$ cat config.mk
export PLATFORM = asap7
export DESIGN_NAME = bconv_window_sequencer_flat
export DESIGN_NICKNAME = d
export VERILOG_FILES = /design/src/rtl/bconv_pkg.sv /design/src/rtl/bconv_window_sequencer_if.sv /design/src/rtl/bconv_raster_counter.sv /design/src/rtl/bconv_window_sequencer.sv /design/src/flat_wrapper.sv
export SDC_FILE = /design/constraint.sdc
export NUM_CORES = 1
export LEC_CHECK = 0
export BUFFER_PORTS_ARGS = -buffer_cell BUFx2_ASAP7_75t_R
export CORE_ASPECT_RATIO = 1.25
export CORE_MARGIN = 2
export CORE_UTILIZATION = 57
export CORNER = TC
export CTS_CLUSTER_DIAMETER = 20
export DETAILED_ROUTE_END_ITERATION = 6
export GPL_ROUTABILITY_DRIVEN = 0
export PLACE_DENSITY = 0.86
export RECOVER_POWER = 50
export SETUP_SLACK_MARGIN = 2.0
export SLEW_MARGIN = 20
export SYNTH_ARGS = -nofsm -noshare
export SYNTH_HDL_FRONTEND = slang
export SYNTH_HIERARCHICAL = 1
export SYNTH_MINIMUM_KEEP_SIZE = 0
export SYNTH_SLANG_ARGS = --single-unit
$ cat constraint.sdc
# times in ps, capacitances in fF
create_clock -name clk -period 340 [get_ports clk]
set_input_delay 51 -clock clk [delete_from_list [all_inputs] [get_ports clk]]
set_output_delay 51 -clock clk [all_outputs]
set_load 0.5 [all_outputs]
$ cat src/rtl/bconv_pkg.sv
// Shared types and default geometry for the binary-convolution window sequencer.
package bconv_pkg;

  typedef enum logic [1:0] {
    ST_IDLE  = 2'd0,
    ST_ISSUE = 2'd1,
    ST_DRAIN = 2'd2,
    ST_DONE  = 2'd3
  } state_t;

  // $clog2 that never yields a zero-width vector
  function automatic int unsigned clog2_min1(input int unsigned n);
    return (n > 1) ? $clog2(n) : 1;
  endfunction

  localparam int unsigned DEF_INPUT_H  = 28;
  localparam int unsigned DEF_INPUT_W  = 28;
  localparam int unsigned DEF_K_H      = 3;
  localparam int unsigned DEF_K_W      = 3;
  localparam int unsigned DEF_OUTPUT_H = DEF_INPUT_H - DEF_K_H + 1;
  localparam int unsigned DEF_OUTPUT_W = DEF_INPUT_W - DEF_K_W + 1;
  localparam int unsigned PCW          = $clog2(DEF_K_H * DEF_K_W + 1);
  localparam int unsigned ROW_W        = clog2_min1(DEF_OUTPUT_H);
  localparam int unsigned COL_W        = clog2_min1(DEF_OUTPUT_W);

endpackage

$ cat src/rtl/bconv_window_sequencer_if.sv
// Window-issue, result-return and output-write signals between sequencer and datapath/storage.
interface bconv_window_sequencer_if
  import bconv_pkg::*;
#(
  parameter int unsigned ROW_W = bconv_pkg::ROW_W,
  parameter int unsigned COL_W = bconv_pkg::COL_W,
  parameter int unsigned PCW   = bconv_pkg::PCW
);
  logic             win_valid;
  logic             win_ready;
  logic [ROW_W-1:0] win_row;
  logic [COL_W-1:0] win_col;
  logic             res_valid;
  logic [PCW-1:0]   res_popcount;
  logic             out_we;
  logic [ROW_W-1:0] out_row;
  logic [COL_W-1:0] out_col;
  logic             out_bit;

  modport master (
    output win_valid, win_row, win_col, out_we, out_row, out_col, out_bit,
    input  win_ready, res_valid, res_popcount
  );

  modport slave (
    input  win_valid, win_row, win_col, out_we, out_row, out_col, out_bit,
    output win_ready, res_valid, res_popcount
  );
endinterface

$ cat src/rtl/bconv_raster_counter.sv
// Row/col raster counter with clear, enable and a last-position flag.
module bconv_raster_counter #(
  parameter int unsigned ROWS  = 26,
  parameter int unsigned COLS  = 26,
  parameter int unsigned ROW_W = 5,
  parameter int unsigned COL_W = 5
) (
  input  logic             clk,
  input  logic             rst_n,
  input  logic             i_clr,
  input  logic             i_en,
  output logic [ROW_W-1:0] o_row,
  output logic [COL_W-1:0] o_col,
  output logic             o_last_c
);
  logic [ROW_W-1:0] r_row;
  logic [COL_W-1:0] r_col;
  logic             w_col_wrap;

  assign w_col_wrap = (r_col == COL_W'(COLS - 1));
  assign o_last_c   = w_col_wrap && (r_row == ROW_W'(ROWS - 1));
  assign o_row      = r_row;
  assign o_col      = r_col;

  always_ff @(posedge clk) begin
    if (!rst_n || i_clr) begin
      r_row <= '0;
      r_col <= '0;
    end else if (i_en) begin
      if (w_col_wrap) begin
        r_col <= '0;
        r_row <= o_last_c ? '0 : r_row + ROW_W'(1);
      end else begin
        r_col <= r_col + COL_W'(1);
      end
    end
  end
endmodule

$ cat src/rtl/bconv_window_sequencer.sv
// Walks every KxK window in raster order, issues it to the XNOR/popcount datapath and
// binarizes the in-order results into the output map.
module bconv_window_sequencer
  import bconv_pkg::*;
#(
  parameter int unsigned INPUT_H         = DEF_INPUT_H,
  parameter int unsigned INPUT_W         = DEF_INPUT_W,
  parameter int unsigned K_H             = DEF_K_H,
  parameter int unsigned K_W             = DEF_K_W,
  parameter int unsigned OUTPUT_H        = INPUT_H - K_H + 1,
  parameter int unsigned OUTPUT_W        = INPUT_W - K_W + 1,
  parameter int unsigned MAX_OUTSTANDING = 4,
  localparam int unsigned TH_W           = $clog2(K_H * K_W + 1)
) (
  input  logic            clk,
  input  logic            rst_n,
  input  logic            start,
  input  logic [TH_W-1:0] threshold,
  output logic            busy,
  output logic            done,
  bconv_window_sequencer_if.master bus
);
  localparam int unsigned R_W = clog2_min1(OUTPUT_H);
  localparam int unsigned C_W = clog2_min1(OUTPUT_W);
  localparam int unsigned OCW = clog2_min1(MAX_OUTSTANDING + 1);

  state_t          r_state;
  logic [TH_W-1:0] r_thr;
  logic [OCW-1:0]  r_outstanding;
  logic            r_win_valid;
  logic            r_out_we;
  logic            r_out_bit;
  logic            r_out_last;
  logic [R_W-1:0]  r_out_row;
  logic [C_W-1:0]  r_out_col;
  logic            r_busy;
  logic            r_done;

  logic            w_accept_start;
  logic            w_hs;
  logic            w_res_ok;
  logic            w_room;
  logic [OCW-1:0]  w_outstanding_nxt;
  logic [R_W-1:0]  w_iss_row;
  logic [C_W-1:0]  w_iss_col;
  logic            w_iss_last;
  logic [R_W-1:0]  w_wr_row;
  logic [C_W-1:0]  w_wr_col;
  logic            w_wr_last;

  assign w_accept_start    = start && ((r_state == ST_IDLE) || (r_state == ST_DONE));
  assign w_hs              = r_win_valid && bus.win_ready;
  // A result with nothing outstanding is a protocol error and is dropped
  assign w_res_ok          = bus.res_valid && (r_outstanding != '0);
  assign w_outstanding_nxt = r_outstanding + OCW'(w_hs) - OCW'(w_res_ok);
  assign w_room            = (w_outstanding_nxt < OCW'(MAX_OUTSTANDING));

  bconv_raster_counter #(.ROWS(OUTPUT_H), .COLS(OUTPUT_W), .ROW_W(R_W), .COL_W(C_W)) u_issue_cnt (
    .clk      (clk),
    .rst_n    (rst_n),
    .i_clr    (w_accept_start),
    .i_en     (w_hs),
    .o_row    (w_iss_row),
    .o_col    (w_iss_col),
    .o_last_c (w_iss_last)
  );

  bconv_raster_counter #(.ROWS(OUTPUT_H), .COLS(OUTPUT_W), .ROW_W(R_W), .COL_W(C_W)) u_write_cnt (
    .clk      (clk),
    .rst_n    (rst_n),
    .i_clr    (w_accept_start),
    .i_en     (w_res_ok),
    .o_row    (w_wr_row),
    .o_col    (w_wr_col),
    .o_last_c (w_wr_last)
  );

  // Pass control plus all registered outputs
  always_ff @(posedge clk) begin
    if (!rst_n) begin
      r_state       <= ST_IDLE;
      r_thr         <= '0;
      r_outstanding <= '0;
      r_win_valid   <= 1'b0;
      r_out_we      <= 1'b0;
      r_out_bit     <= 1'b0;
      r_out_last    <= 1'b0;
      r_out_row     <= '0;
      r_out_col     <= '0;
      r_busy        <= 1'b0;
      r_done        <= 1'b0;
    end else begin
      r_out_we      <= w_res_ok;
      r_out_bit     <= w_res_ok && (bus.res_popcount >= r_thr);
      r_out_last    <= w_res_ok && w_wr_last;
      r_outstanding <= w_outstanding_nxt;
      if (w_res_ok) begin
        r_out_row <= w_wr_row;
        r_out_col <= w_wr_col;
      end
      case (r_state)
        ST_IDLE, ST_DONE: begin
          if (start) begin
            r_state       <= ST_ISSUE;
            r_thr         <= threshold;
            r_outstanding <= '0;
            r_win_valid   <= 1'b1;
            r_busy        <= 1'b1;
            r_done        <= 1'b0;
          end
        end
        ST_ISSUE: begin
          if (w_hs && w_iss_last) begin
            r_state     <= ST_DRAIN;
            r_win_valid <= 1'b0;
          end else begin
            r_win_valid <= w_room;
          end
        end
        ST_DRAIN: begin
          if (r_out_we && r_out_last) begin
            r_state <= ST_DONE;
            r_busy  <= 1'b0;
            r_done  <= 1'b1;
          end
        end
        default: r_state <= ST_IDLE;
      endcase
    end
  end

  assign bus.win_valid = r_win_valid;
  assign bus.win_row   = w_iss_row;
  assign bus.win_col   = w_iss_col;
  assign bus.out_we    = r_out_we;
  assign bus.out_row   = r_out_row;
  assign bus.out_col   = r_out_col;
  assign bus.out_bit   = r_out_bit;
  assign busy          = r_busy;
  assign done          = r_done;

  a_no_orphan_result: assert property (@(posedge clk) disable iff (!rst_n)
    !(bus.res_valid && (r_outstanding == '0)));

endmodule
$ cat src/flat_wrapper.sv
// flat-port wrapper written by rule: the top's interface ports become plain ports
module bconv_window_sequencer_flat import bconv_pkg::*;
#(
  parameter int unsigned INPUT_H         = DEF_INPUT_H,
  parameter int unsigned INPUT_W         = DEF_INPUT_W,
  parameter int unsigned K_H             = DEF_K_H,
  parameter int unsigned K_W             = DEF_K_W,
  parameter int unsigned OUTPUT_H        = INPUT_H - K_H + 1,
  parameter int unsigned OUTPUT_W        = INPUT_W - K_W + 1,
  parameter int unsigned MAX_OUTSTANDING = 4,
  localparam int unsigned TH_W           = $clog2(K_H * K_W + 1)
)
  (clk, rst_n, start, threshold, busy, done, bus_win_valid, bus_win_row, bus_win_col, bus_out_we, bus_out_row, bus_out_col, bus_out_bit, bus_win_ready, bus_res_valid, bus_res_popcount);
  bconv_window_sequencer_if bus_i ();
  input  logic clk;
  input  logic rst_n;
  input  logic start;
  input  logic [TH_W-1:0] threshold;
  output logic busy;
  output logic done;
  output wire logic [$bits(bus_i.win_valid)-1:0] bus_win_valid;
  output wire logic [$bits(bus_i.win_row)-1:0] bus_win_row;
  output wire logic [$bits(bus_i.win_col)-1:0] bus_win_col;
  output wire logic [$bits(bus_i.out_we)-1:0] bus_out_we;
  output wire logic [$bits(bus_i.out_row)-1:0] bus_out_row;
  output wire logic [$bits(bus_i.out_col)-1:0] bus_out_col;
  output wire logic [$bits(bus_i.out_bit)-1:0] bus_out_bit;
  input wire logic [$bits(bus_i.win_ready)-1:0] bus_win_ready;
  input wire logic [$bits(bus_i.res_valid)-1:0] bus_res_valid;
  input wire logic [$bits(bus_i.res_popcount)-1:0] bus_res_popcount;
  assign bus_win_valid = bus_i.win_valid;
  assign bus_win_row = bus_i.win_row;
  assign bus_win_col = bus_i.win_col;
  assign bus_out_we = bus_i.out_we;
  assign bus_out_row = bus_i.out_row;
  assign bus_out_col = bus_i.out_col;
  assign bus_out_bit = bus_i.out_bit;
  assign bus_i.win_ready = bus_win_ready;
  assign bus_i.res_valid = bus_res_valid;
  assign bus_i.res_popcount = bus_res_popcount;
  bconv_window_sequencer #(.INPUT_H(INPUT_H), .INPUT_W(INPUT_W), .K_H(K_H), .K_W(K_W), .OUTPUT_H(OUTPUT_H), .OUTPUT_W(OUTPUT_W), .MAX_OUTSTANDING(MAX_OUTSTANDING)) u_core (.clk(clk), .rst_n(rst_n), .start(start), .threshold(threshold), .busy(busy), .done(done), .bus(bus_i));
endmodule
======== After elaboration in Yosys (flattened, before gate mapping) ========
Index checks and enable logic that the tools add are counted.
operators by class
  add/subtract/negate cells ............... 6
  magnitude comparators ................... 2
  equal/unequal tests ..................... 10
  mux-type cells .......................... 18
  reduce and logical (&&, ||, !) cells .... 23
operators with widths
  operator                                                count
  adder 5 x 1 -> 5 bit (second input constant)            4
  == test 5 bit (second input constant)                   4
  two-way mux 5 bit                                       4
  logical AND 1 bit                                       9
  AND reduction 2 bit                                     4
  two-way mux 2 bit                                       3
  two-way mux 3 bit                                       2
  one-hot mux 1 bit (2 select lines)                      3
  one-hot mux 2 bit (3 select lines)                      1
  AND reduction 3 bit                                     2
  two-way mux 1 bit                                       5
  == test 2 bit (second input constant)                   2
  >= comparator 4 bit                                     1
  inequality test 2 x 1 -> 1 bit (second input constant)  2
  nonzero test 2 bit                                      2
  adder 3 x 1 -> 3 bit                                    1
  < comparator 3 bit (second input constant)              1
  nonzero test 3 bit                                      1
  subtractor 3 x 1 -> 3 bit                               1
  == test 2 x 1 -> 1 bit (second input constant)          1
  zero test 2 bit                                         1
  logical OR 1 bit                                        2
  inequality test 2 bit (second input constant)           1
  OR reduction 2 bit                                      1
  zero test 1 bit                                         1
storage, ports and cells
  register bits ........................... 45
  bits of input ports ..................... 13
  output and inout bits ................... 25
  word-level logic and storage cells ...... 74

======== Depth between registers and ports, before layout ========
Gate-level depths: netlist of the first run.
  word-level depth ........................ 6
  depth in mapped cells ................... 8
  depth with buffers taken out ............ 7

======== Cells and area by module ========
The synthesis of the first run kept the hierarchy.
by module, submodules not included
  module                  times used  cells an instance  area an instance (µm²)  sequential area each (µm²)
  bconv_window_sequencer  1           128                16.505                  7.290
  bconv_raster_counter    2           61                 7.815                   2.916

======== Worst setup path before layout of the first run ========
No wires, ideal clock.
  kind .................................... register -> register
  from .................................... register u_core.r_outstanding[0]
  to ...................................... register u_core.u_write_cnt.r_row[3], in the netlist u_core/u_write_cnt/o_row[3]
  arrival time ............................ 292.9 ps
  setup slack ............................. 26.1 ps
  stages on the path, launching flop included .. 9
  buffers on the path ..................... 1
  period minus slack after synthesis ...... 313.9 ps
  cell sequence ........................... DFFHQNx1 -> AND2x4 -> AO21x2 -> INVx2 -> BUFx3 -> INVx1 -> OR3x1 -> OR4x1 -> AOI211x1
between the ends
  word-level cells in the longest chain between the ends .. 3
RTL lines
  element                        line                          source
  start, declared                bconv_window_sequencer.sv:29  logic [OCW-1:0] r_outstanding;
  start signal, assigned         bconv_window_sequencer.sv:96  r_outstanding <= w_outstanding_nxt;
  nonzero test 3 bit             bconv_window_sequencer.sv:54  assign w_res_ok = bus.res_valid && (r_outstanding != '0);
  logical AND 1 bit              bconv_window_sequencer.sv:54
  net u_core.w_res_ok            bconv_window_sequencer.sv:41  logic w_res_ok;
  AND reduction 2 bit (no line)  n/a
  end signal, assigned           bconv_raster_counter.sv:32    r_row <= o_last_c ? '0 : r_row + ROW_W'(1);
  end, declared                  bconv_raster_counter.sv:16    logic [ROW_W-1:0] r_row;
The timed path passes the listed nets, and every way through them passes these cells.
A chain may end at the register's enable or synchronous reset.

======== Worst setup path in the final report of the first run ========
  from .................................... register u_core.r_win_valid, in the netlist u_core/bus.win_valid
  to ...................................... register u_core.u_issue_cnt.r_row[3], in the netlist u_core/u_issue_cnt/o_row[3]
between the ends
  word-level cells in the longest chain between the ends .. 2
RTL lines
  element                        line                           source
  start, declared                bconv_window_sequencer.sv:30   logic r_win_valid;
  start signal, assigned         bconv_window_sequencer.sv:117  r_win_valid <= w_room;
  logical AND 1 bit              bconv_window_sequencer.sv:52   assign w_hs = r_win_valid && bus.win_ready;
  net u_core.w_hs                bconv_window_sequencer.sv:40   logic w_hs;
  AND reduction 2 bit (no line)  n/a
  end signal, assigned           bconv_raster_counter.sv:32
  end, declared                  bconv_raster_counter.sv:16
The timed path passes the listed nets, and every way through them passes these cells.

==> impl_metrics.sql, run 1 <==
INSERT INTO impl_metrics (metric_group, metric, value, unit) VALUES
('timing', 'final-setup-viol-count', '0', ''),
('global_route', 'grt.total_usage', '5.63', '%'),
('critical_path', 'worst_ep_arrival_time', '327', 'ps'),
('finish', 'filler_cell_count', '279', ''),
('global_route', 'grt_first_pass_wirelength', '988', 'um'),
('critical_path', 'timing.critical_path.fanout_max', '10', ''),
('floorplanning', 'area_of_the_core', '53.8', 'um2'),
('floorplanning', 'ioPinCount', '38', ''),
('detailed_routing', 'drc_errors', '0', ''),
('synthesis', 'netlist_instances', '250', ''),
('timing', 'rsz_0062_raised_after_global_routing', 'no', ''),
('detailed_routing', 'drt-wirelength-per-cell', '1.68', 'um'),
('power', 'cellPowerDensity', '8140', 'nW/um2'),
('finish', 'layout.cells.most_common_list', 'DFFHQNx1_ASAP7_75t_R, BUFx2_ASAP7_75t_R, INVx1_ASAP7_75t_R', ''),
('finish', 'area_taken_by_multi_input_logic_gates', '16.2', 'um2'),
('clock_tree', 'postCtsSetupBuffers', '0', ''),
('synthesis', 'number_of_distinct_library_cells_after_synthesis', '34', ''),
('detailed_routing', 'remaining_antenna_violation_count_after_routing', '0', ''),
('synthesis', 'synth.net_count', '263', ''),
('power', 'total_leakage_power', '34.3', 'nW'),
('placement', 'numPortBuffers', '37', ''),
('global_route', 'grt_remaining_overflow', '0', ''),
('critical_path', 'end_kind', 'flop', ''),
('timing', 'layout_worst_path_cycle_share', '84.6', '%'),
('worst_hold_path', 'min_delay_path_depth', '2', ''),
('critical_path', 'critical_path_required', '379', 'ps'),
('detailed_routing', 'totalWireLength', '592', 'um'),
('clock_tree', 'clock-root-buffer', 'BUFx2_ASAP7_75t_R', ''),
('timing', 'timing.slew.headroom', '70.5', '%'),
('clock_tree', 'cts_tree', 'done', ''),
('timing', 'timing.setup.tns', '0', 'ps'),
('floorplanning', 'start_util', '59.7', '%'),
('floorplanning', 'core.rowCount', '30', ''),
('clock_tree', 'clkTransAtPathRegs', '40', 'ps'),
('detailed_routing', 'drt_first_iter_violations', '36', ''),
('power', 'vdd.ir_drop.worst', '2.45', 'mV'),
('critical_path', 'r2r.worst_path.cells', '6', ''),
('clock_tree', 'cts_repair_resize_count', '0', ''),
('timing', 'finalMaxSlewViolations', '0', ''),
('clock_tree', 'htreeDepth', '2', ''),
('placement', 'pre_cts_ws', '62.9', 'ps'),
('global_route', 'grt_start_max_net_pins', '30', ''),
('finish', 'layout.area.seq', '13.1', 'um2'),
('placement', 'hpwl', '453', 'um'),
('synthesis', 'synth.ff_latch_count', '45', ''),
('finish', 'final_util', '69.2', '%'),
('clock_tree', 'ctsLongestPathBuffers', '2', ''),
('timing', 'max_clock_freq', '3.47', 'GHz'),
('clock_tree', 'cts_sinks', '45', ''),
('clock_tree', 'inserted_clock_buffers', '5', ''),
('synthesis', 'mappedNetlistArea', '32.1', 'um2'),
('synthesis', 'synth.yosys.warnings', '35', ''),
('detailed_routing', 'drt-vias-per-instance', '6.62', ''),
('finish', 'antenna-diode-count', '0', ''),
('detailed_routing', 'dr_total_vias', '2330', ''),
('detailed_routing', 'drt_pre_antenna_iters', '3', ''),
('job', 'max_cap_violations', '0', ''),
('detailed_routing', 'dr_wl_m3', '295', 'um'),
('finish', 'most_common_library_cell_in_the_layout_ignoring_fill_and_taps', 'DFFHQNx1_ASAP7_75t_R', ''),
('synthesis', 'postSynthAreaPerCell', '0.129', 'um2'),
('timing', 'timing.clock.skew', '5.99', 'ps'),
('critical_path', 'timing_worst_setup_path_type', 'reg -> reg', ''),
('clock_tree', 'worstSkewPairLatency', '55', 'ps'),
('timing', 'finalWorstSetupSlack', '52.2', 'ps'),
('detailed_routing', 'm4_wirelength', '41', 'um'),
('finish', 'nets', '305', ''),
('worst_hold_path', 'type_of_the_most_critical_hold_path', 'in -> reg', ''),
('timing', 'post-route-min-period', '288', 'ps'),
('floorplanning', 'die_y', '12.4', 'um'),
('floorplanning', 'die_width', '10.7', 'um'),
('detailed_routing', 'm2Wirelength', '223', 'um'),
('global_route', 'grt_pass1_vias', '2144', ''),
('timing', 'tightestPinTransition', '94.5', 'ps'),
('timing', 'final_hold_viol_count', '0', ''),
('critical_path', 'crit_path_start_kind', 'flop', ''),
('outcome', 'outcome', 'finished clean', ''),
('finish', 'layout-drive-gt1-share', '41.8', '%'),
('finish', 'postLayoutCellArea', '37.2', 'um2'),
('clock_tree', 'cts.hold.buffers_added', '0', ''),
('floorplanning', 'design.die.area', '133', 'um2'),
('timing', 'post_route_hold_slack', '21.2', 'ps'),
('synthesis', 'synth.yosys.seq_area_share', '40.8', '%'),
('finish', 'areaGrowthSynthToFinish', '15.9', '%'),
('placement', 'dpl-instance-area', '36.4', 'um2');
## synth_stat cells, drive strengths merged
cell type / number / area share [%]
INV: 49 / 7.4
DFFHQN: 45 / 41
OA211: 25 / 9.1
NAND2: 15 / 4.1
OR2: 12 / 3.3
OR3: 12 / 3.3
AO21: 11 / 3.0
AND2: 10 / 2.9
AND3: 10 / 2.7
AND4: 8 / 2.6
OR4: 8 / 2.5
OA21: 7 / 2.2
BUF: 5 / 1.5
OAI21: 5 / 1.8
AND5: 4 / 1.5
AOI211: 4 / 2.2
AOI21: 3 / 1.1
NOR2: 3 / 0.82
NOR3: 3 / 1.5
AO31: 2 / 1.5
OAI22: 2 / 0.91
OR5: 2 / 0.82
XNOR2: 2 / 1.0
AO222: 1 / 0.54
OA22: 1 / 0.45
XOR2: 1 / 0.50
## path summary, 6_finish.rpt
path         slack [ps]            startpoint                           to
max                  52  u_core/bus.win_valid  u_core/u_issue_cnt/o_row[3]
min                  21          threshold[2]              u_core/r_thr[2]
max reg2reg          52  u_core/bus.win_valid  u_core/u_issue_cnt/o_row[3]
min reg2reg          69           u_core/busy                  u_core/busy
## kinds of logic (layout without fill, tap and decap cells)
family / count (synthesis) / after routing / share of synthesized area [%]
xor+xnor: 3 / 3 / 1.50
compound gates: 61 / 61 / 22.8
flops: 45 / 45 / 40.8
simple gates: 87 / 87 / 26.0
buf+inv: 54 / 96 / 8.89
## critical path, stage by stage, from the launching register on
cell and delay (ps):
DFFHQNx1_ASAP7_75t_R 74, INVx1_ASAP7_75t_R 24, AND2x2_ASAP7_75t_R 37, INVx1_ASAP7_75t_R 24, OR3x1_ASAP7_75t_R 42, OR4x1_ASAP7_75t_R 51, AOI211x1_ASAP7_75t_R 17
## registers in the layout, summed over array words and instances, names as in the netlist, 3 cells and up
name                      cells
u_core/r_thr                  4
u_core/bus.out_row            5
u_core/r_outstanding          3
u_core/bus.out_col            5
u_core/u_issue_cnt/o_row      5
u_core/u_issue_cnt/o_col      5
u_core/u_write_cnt/o_col      5
u_core/u_write_cnt/o_row      5
## layer usage
layer | part of all wire [%] | global-route usage (%) | up-vias
M1 | - | - | 951
M2 | 38 | 11.9 | 1227
M3 | 50 | 11.5 | 120
M4 | 6.9 | 1.79 | 32
M5 | 5.2 | 2.10 | 0
M6 | 0 | 0 | 0
M7 | 0 | 0 | -
## per-stage QoR
step           total power, mW  std cells
2_1_floorplan            0.202        250
3_5_place_dp             0.212        345
4_1_cts                  0.305        352
6_report                 0.303        352
5_1_grt                  0.312        352
3_3_place_gp             0.212        345
## cell type report
type / count / share of cell area [%]
timing repair buffer: 40 / 7.87
multi-input combinational: 151 / 43.4
clock buffer: 7 / 2.47
inverter: 49 / 6.34
sequential: 45 / 35.2
tap: 60 / 4.70
## power by group
group | internal [mW] | total (mW) | switching (mW)
Sequential | 0.163 | 0.168 | 0.00432
Combinational | 0.0184 | 0.0371 | 0.0187
Clock | 0.0495 | 0.0983 | 0.0488
Total | 0.231 | 0.303 | 0.0718
Note: power is estimated with default switching activity, not from simulation.
==> run 2: changes to the inputs <==
--- a/config.mk
+++ b/config.mk
@@ -5,10 +5,11 @@
 export SDC_FILE = /design/constraint.sdc
 export NUM_CORES = 1
 export LEC_CHECK = 0
+export ABC_AREA = 1
 export BUFFER_PORTS_ARGS = -buffer_cell BUFx2_ASAP7_75t_R
 export CORE_ASPECT_RATIO = 1.25
 export CORE_MARGIN = 2
-export CORE_UTILIZATION = 57
+export CORE_UTILIZATION = 58
 export CORNER = TC
 export CTS_CLUSTER_DIAMETER = 20
 export DETAILED_ROUTE_END_ITERATION = 6
==> constraint.sdc (replaced) <==
# times in ps, capacitances in fF
create_clock -name clk -period 298 [get_ports clk]
set_input_delay 44.7 -clock clk [delete_from_list [all_inputs] [get_ports clk]]
set_output_delay 44.7 -clock clk [all_outputs]
set_load 0.5 [all_outputs]
==> impl_metrics.sql, run 2 <==
INSERT INTO impl_metrics (metric_group, metric, value, unit) VALUES
('outcome', 'outcome', 'finished clean', ''),
('clock_tree', 'htreeDepth', '2', ''),
('synthesis', 'yosysTopAreaCellShare', '34.3', '%'),
('floorplanning', 'core.rowCount', '33', ''),
('global_route', 'grt.total_usage', '5.51', '%'),
('worst_hold_path', 'type_of_the_most_critical_hold_path', 'in -> reg', ''),
('power', 'seqPwrFrac', '47.0', '%'),
('detailed_routing', 'drt_first_iter_violations', '55', ''),
('clock_tree', 'clkTransAtPathRegs', '44', 'ps'),
('critical_path', 'end_kind', 'flop', ''),
('detailed_routing', 'drc_errors', '0', ''),
('detailed_routing', 'drt-vias-per-instance', '5.86', ''),
('timing', 'layout_worst_path_cycle_share', '93.8', '%'),
('detailed_routing', 'dr_wl_m3', '312', 'um'),
('timing', 'timing.clock.skew', '6.39', 'ps'),
('critical_path', 'critical_path_required', '346', 'ps'),
('critical_path', 'cpLargestDelayFamily', 'simple AND/OR/NAND/NOR gates', ''),
('detailed_routing', 'dr_total_vias', '2462', ''),
('floorplanning', 'design.die.area', '147', 'um2'),
('timing', 'post-route-min-period', '280', 'ps'),
('synthesis', 'cell_types_with_the_largest_area_share_after_synthesis', 'DFFHQNx1_ASAP7_75t_R, OA21x2_ASAP7_75t_R, NAND2x1_ASAP7_75t_R', ''),
('timing', 'rsz_0062_raised_after_global_routing', 'no', ''),
('synthesis', 'postSynthAreaPerCell', '0.124', 'um2'),
('clock_tree', 'clock-root-buffer', 'BUFx2_ASAP7_75t_R', ''),
('synthesis', 'synth_commonest_cells', 'DFFHQNx1_ASAP7_75t_R, INVx1_ASAP7_75t_R, OA21x2_ASAP7_75t_R, NAND2x1_ASAP7_75t_R, NOR2x1_ASAP7_75t_R', ''),
('critical_path', 'timing.critical_path.fanout_max', '6', ''),
('synthesis', 'synthFlopType', 'DFFHQNx1_ASAP7_75t_R', ''),
('floorplanning', 'ioPinCount', '38', ''),
('detailed_routing', 'totalWireLength', '626', 'um'),
('critical_path', 'crit_path_top_delay_cell', 'DFFHQNx1_ASAP7_75t_R', ''),
('critical_path', 'critical_path.max_stage_delay', '64', 'ps'),
('finish', 'layout-drive-gt1-share', '37.6', '%'),
('finish', 'nets', '366', ''),
('timing', 'finalMaxSlewViolations', '0', ''),
('floorplanning', 'start_util', '59.8', '%'),
('critical_path', 'crit_top_cell', 'NOR2x1_ASAP7_75t_R', ''),
('detailed_routing', 'drt_pre_antenna_iters', '2', ''),
('power', 'vdd.ir_drop.worst', '2.26', 'mV'),
('synthesis', 'synth.net_count', '322', ''),
('finish', 'antenna-diode-count', '0', ''),
('worst_hold_path', 'min_delay_path_depth', '3', ''),
('floorplanning', 'die_width', '11.3', 'um'),
('global_route', 'grt_pass1_vias', '2419', ''),
('critical_path', 'path_buf_inv', '2', ''),
('detailed_routing', 'm2Wirelength', '226', 'um'),
('critical_path', 'timing_worst_setup_path_type', 'reg -> reg', ''),
('synthesis', 'number_of_distinct_library_cells_after_synthesis', '27', ''),
('clock_tree', 'worstSkewPairLatency', '57', 'ps'),
('synthesis', 'mappedNetlistArea', '38.2', 'um2'),
('finish', 'areaGrowthSynthToFinish', '13.7', '%'),
('clock_tree', 'inserted_clock_buffers', '5', ''),
('placement', 'hpwl', '514', 'um'),
('power', 'p_comb_share', '33.5', '%'),
('critical_path', 'worst_ep_arrival_time', '328', 'ps'),
('clock_tree', 'cts_tree', 'done', ''),
('finish', 'layout.cells.most_common_list', 'INVx1_ASAP7_75t_R, BUFx2_ASAP7_75t_R, DFFHQNx1_ASAP7_75t_R', ''),
('timing', 'final-setup-viol-count', '0', ''),
('clock_tree', 'postCtsSetupBuffers', '0', ''),
('placement', 'numPortBuffers', '37', ''),
('critical_path', 'crit_path_depth', '8', ''),
('critical_path', 'crit_path_cell_trace', 'INVx1 > NOR2x1 > NOR2x1 > AND2x4 > NOR2x1 > INVx1 > NOR2x1 > AND3x1', ''),
('finish', 'most_common_library_cell_in_the_layout_ignoring_fill_and_taps', 'INVx1_ASAP7_75t_R', ''),
('timing', 'post_route_hold_slack', '2.91', 'ps'),
('detailed_routing', 'm4_wirelength', '59', 'um'),
('power', 'clock_power_share', '19.5', '%'),
('timing', 'timing.setup.tns', '0', 'ps'),
('timing', 'timing.slew.headroom', '75.4', '%'),
('synthesis', 'synth_top_area_cell', 'DFFHQNx1_ASAP7_75t_R', ''),
('floorplanning', 'die_y', '13.1', 'um'),
('timing', 'final_hold_viol_count', '0', ''),
('global_route', 'grt_first_pass_wirelength', '1070', 'um'),
('critical_path', 'r2r.worst_path.cells', '8', ''),
('power', 'cellPowerDensity', '11100', 'nW/um2'),
('synthesis', 'netlist_instances', '309', ''),
('synthesis', 'synth.ff_latch_count', '45', ''),
('timing', 'max_clock_freq', '3.58', 'GHz'),
('synthesis', 'synth.yosys.seq_area_share', '34.3', '%'),
('critical_path', 'crit_path_start_kind', 'flop', ''),
('clock_tree', 'cts.hold.buffers_added', '0', ''),
('synthesis', 'async_reset_ff_share', '0', '%'),
('timing', 'tightestPinTransition', '78.8', 'ps'),
('floorplanning', 'area_of_the_core', '64.0', 'um2'),
('power', 'total_leakage_power', '38.4', 'nW'),
('detailed_routing', 'remaining_antenna_violation_count_after_routing', '0', ''),
('power', 'switchingPower', '0.161', 'mW'),
('global_route', 'grt_start_max_net_pins', '19', ''),
('synthesis', 'synth.yosys.warnings', '35', ''),
('power', 'intPower', '0.322', 'mW'),
('synthesis', 'post-synth-top-count-cell', 'DFFHQNx1_ASAP7_75t_R', ''),
('clock_tree', 'cts_repair_resize_count', '0', ''),
('clock_tree', 'cts_sinks', '45', ''),
('job', 'max_cap_violations', '0', ''),
('global_route', 'grt_remaining_overflow', '0', ''),
('power', 'swShare', '33.3', '%'),
('clock_tree', 'ctsLongestPathBuffers', '2', ''),
('detailed_routing', 'drt-wirelength-per-cell', '1.49', 'um');
-- run 2: kinds of logic (layout without fill, tap and decap cells) --
family                    after synthesis  after routing  share of synthesized area [%]
DFF                                    45             45                           34.3
xor gates and xnor gates                3              3                           1.33
buffers and inverters                  71            116                           10.1
and+or+nand+nor                       122            122                           35.2
AOI/OAI and AO/OA                      68             68                           19.1
-- run 2: layout make-up --
| type | instances | area [um2] |
|---|---|---|
| Sequential cell | 45 | 13.1 |
| Inverter | 63 | 3.11 |
| Timing Repair Buffer | 45 | 3.35 |
| Fill cell | 350 | 20.5 |
| Multi-Input combinational cell | 193 | 21.3 |
| Clock buffer | 6 | 0.569 |
| Clock inverter | 2 | 0.146 |
| Tap cell | 66 | 1.92 |
-- run 2: power by group through the flow --
stage	Combinational, mW	Clock (mW)	Sequential, mW
floorplan	0.130	0	0.235
global placement	0.161	0	0.236
detailed placement	0.163	0	0.236
CTS	0.163	0.0946	0.227
global route	0.172	0.100	0.228
finish	0.162	0.0940	0.227
-- run 2: final timing paths --
| check | endpoint | slack (ps) | from |
|---|---|---|---|
| setup reg to reg | u_core/u_issue_cnt/o_col[1] | 18 | u_core/r_state[1] |
| hold reg to reg | u_core/r_thr[1] | 54 | u_core/r_thr[1] |
| hold / removal | u_core/r_thr[1] | 3 | threshold[1] |
| setup / recovery | u_core/u_issue_cnt/o_col[1] | 18 | u_core/r_state[1] |
-- run 2: metal layers --
| metal | track usage [%] | share of wire [%] | up-vias |
|---|---|---|---|
| M1 | - | - | 1048 |
| M2 | 11.2 | 36 | 1298 |
| M3 | 11.3 | 50 | 90 |
| M4 | 2.63 | 9.4 | 26 |
| M5 | 1.67 | 4.5 | 0 |
| M6 | 0 | 0 | 0 |
| M7 | 0 | 0 | - |
-- run 2: through the flow --
step                      instances  worst slack (ps)  power [mW]  util [%]  area, um2
final                           420              18.4       0.482      68.0       43.5
after detailed placement        409              20.3       0.399      66.7       42.7
after global placement          409              25.4       0.397      66.7       42.7
after CTS                       417              19.8       0.485      67.8       43.4
after floorplan                 309              8.76       0.366         -       38.3
after global routing            420              5.03       0.500      68.0       43.5
-- run 2: tightest hold or removal path, stage by stage --
cell                 delay [ps]
BUFx2_ASAP7_75t_R            16
OAI21x1_ASAP7_75t_R          12
AOI21x1_ASAP7_75t_R           9
==> run 3: changes to the inputs <==
--- a/config.mk
+++ b/config.mk
@@ -5,11 +5,11 @@
 export SDC_FILE = /design/constraint.sdc
 export NUM_CORES = 1
 export LEC_CHECK = 0
-export ABC_AREA = 1
+export ABC_AREA = 0
 export BUFFER_PORTS_ARGS = -buffer_cell BUFx2_ASAP7_75t_R
 export CORE_ASPECT_RATIO = 1.25
 export CORE_MARGIN = 2
-export CORE_UTILIZATION = 58
+export CORE_UTILIZATION = 57
 export CORNER = TC
 export CTS_CLUSTER_DIAMETER = 20
 export DETAILED_ROUTE_END_ITERATION = 6
==> impl_metrics.sql, run 3 (same netlist as run 1, synthesis figures left out) <==
INSERT INTO impl_metrics (metric_group, metric, value, unit) VALUES
('outcome', 'outcome', 'finished clean', ''),
('job', 'max_cap_violations', '0', ''),
('floorplanning', 'design.die.area', '133', 'um2'),
('placement', 'dpl-instance-area', '36.6', 'um2'),
('power', 'total_leakage_power', '34.7', 'nW'),
('clock_tree', 'htreeDepth', '2', ''),
('clock_tree', 'cts.hold.buffers_added', '0', ''),
('placement', 'numPortBuffers', '37', ''),
('clock_tree', 'ctsLongestPathBuffers', '2', ''),
('clock_tree', 'clkTransAtPathRegs', '44', 'ps'),
('critical_path', 'path_buf_inv', '2', ''),
('timing', 'max_clock_freq', '3.54', 'GHz'),
('detailed_routing', 'drt_pre_antenna_iters', '4', ''),
('clock_tree', 'cts_repair_resize_count', '0', ''),
('detailed_routing', 'drt-wirelength-per-cell', '1.68', 'um'),
('power', 'cellPowerDensity', '9420', 'nW/um2'),
('critical_path', 'cpLargestDelayFamily', 'simple AND/OR/NAND/NOR gates', ''),
('timing', 'timing.slew.headroom', '69.9', '%'),
('finish', 'final-instance-count-excl-fill', '355', ''),
('detailed_routing', 'drt_first_iter_violations', '78', ''),
('critical_path', 'crit_path_top_delay_cell', 'DFFHQNx1_ASAP7_75t_R', ''),
('clock_tree', 'clock-root-buffer', 'BUFx2_ASAP7_75t_R', ''),
('timing', 'final-setup-viol-count', '0', ''),
('timing', 'post_route_hold_slack', '12.6', 'ps'),
('detailed_routing', 'totalWireLength', '597', 'um'),
('detailed_routing', 'drt-vias-per-instance', '6.55', ''),
('floorplanning', 'die_y', '12.4', 'um'),
('timing', 'post-route-min-period', '282', 'ps'),
('worst_hold_path', 'type_of_the_most_critical_hold_path', 'in -> reg', ''),
('detailed_routing', 'drc_errors', '0', ''),
('critical_path', 'end_kind', 'flop', ''),
('power', 'vdd.ir_drop.worst', '2.77', 'mV'),
('finish', 'areaGrowthSynthToFinish', '16.7', '%'),
('timing', 'layout_worst_path_cycle_share', '94.7', '%'),
('critical_path', 'timing_worst_setup_path_type', 'reg -> reg', ''),
('clock_tree', 'inserted_clock_buffers', '5', ''),
('finish', 'layout.cells.most_common_list', 'BUFx2_ASAP7_75t_R, DFFHQNx1_ASAP7_75t_R, INVx1_ASAP7_75t_R', ''),
('timing', 'timing.clock.skew', '5.54', 'ps'),
('detailed_routing', 'dr_total_vias', '2324', ''),
('critical_path', 'crit_top_cell', 'AND3x1_ASAP7_75t_R', ''),
('finish', 'layout-drive-gt1-share', '43.1', '%'),
('finish', 'final_util', '69.7', '%'),
('clock_tree', 'worstSkewPairLatency', '56', 'ps'),
('clock_tree', 'cts_sinks', '45', ''),
('critical_path', 'critical_path_required', '343', 'ps'),
('critical_path', 'crit_path_cell_trace', 'AND2x4 > AO21x2 > INVx2 > BUFx2 > AND3x1 > AO31x2 > AND3x1', ''),
('finish', 'postLayoutCellArea', '37.5', 'um2'),
('timing', 'tightestPinTransition', '96.2', 'ps'),
('placement', 'numPlacedInstances', '347', ''),
('critical_path', 'critical_path.max_stage_delay', '77', 'ps'),
('clock_tree', 'cts_tree', 'done', ''),
('global_route', 'grt_remaining_overflow', '0', ''),
('clock_tree', 'postCtsSetupBuffers', '0', ''),
('timing', 'timing.setup.tns', '0', 'ps'),
('critical_path', 'crit_path_start_kind', 'flop', ''),
('detailed_routing', 'remaining_antenna_violation_count_after_routing', '0', ''),
('finish', 'nets', '307', ''),
('floorplanning', 'ioPinCount', '38', ''),
('global_route', 'grt_pass1_vias', '2149', ''),
('floorplanning', 'area_of_the_core', '53.8', 'um2'),
('timing', 'final_hold_viol_count', '0', ''),
('critical_path', 'timing.critical_path.fanout_max', '18', ''),
('timing', 'finalMaxSlewViolations', '0', ''),
('placement', 'hpwl', '456', 'um'),
('global_route', 'grt_start_max_net_pins', '30', ''),
('floorplanning', 'core.rowCount', '30', ''),
('global_route', 'grt_first_pass_wirelength', '975', 'um'),
('finish', 'antenna-diode-count', '0', ''),
('timing', 'rsz_0062_raised_after_global_routing', 'no', ''),
('floorplanning', 'start_util', '59.7', '%'),
('floorplanning', 'die_width', '10.7', 'um'),
('critical_path', 'worst_ep_arrival_time', '327', 'ps'),
('global_route', 'grt.total_usage', '5.61', '%');
## run 3: final cells by class
class | count | area (um2)
fillers | 285 | 16.3
repair buffers | 42 | 3.09
inverters | 49 | 2.39
flip-flops and latches | 45 | 13.1
multi-input cells | 151 | 16.2
clock buffers | 7 | 0.919
well taps | 60 | 1.75
clock inverters | 1 | 0.0729
## run 3: report_power, final
part	leakage (nW)	total, mW	internal, mW	switching, mW
Sequential	9.94	0.191	0.186	0.00466
Clock	1.27	0.119	0.0578	0.0609
Combinational	23.5	0.0437	0.0216	0.0221
Total	34.7	0.353	0.266	0.0876
## run 3: stage by stage
stage / power (mW) / setup slack [ps]
6_report: 0.353 / 15.8
5_1_grt: 0.362 / 7.67
3_3_place_gp: 0.243 / 34.7
4_1_cts: 0.354 / 23.4
2_1_floorplan: 0.231 / 2.74
3_5_place_dp: 0.243 / 32.2
## run 3: final timing paths
kind,start,to,slack [ps],cells after the start
max,u_core/r_outstanding[0],u_core/u_write_cnt/o_row[2],16,7
min,threshold[2],u_core/r_thr[2],13,2
max reg2reg,u_core/r_outstanding[0],u_core/u_write_cnt/o_row[2],16,7
min reg2reg,u_core/busy,u_core/busy,69,2
## run 3: routing by layer
layer	global-route usage, %	wire, um	up-vias
M1	-	-	956
M2	11.9	225	1208
M3	11.3	294	132
M4	1.85	48	28
M5	2.20	28	0
M6	0	0	0
M7	0	0	-
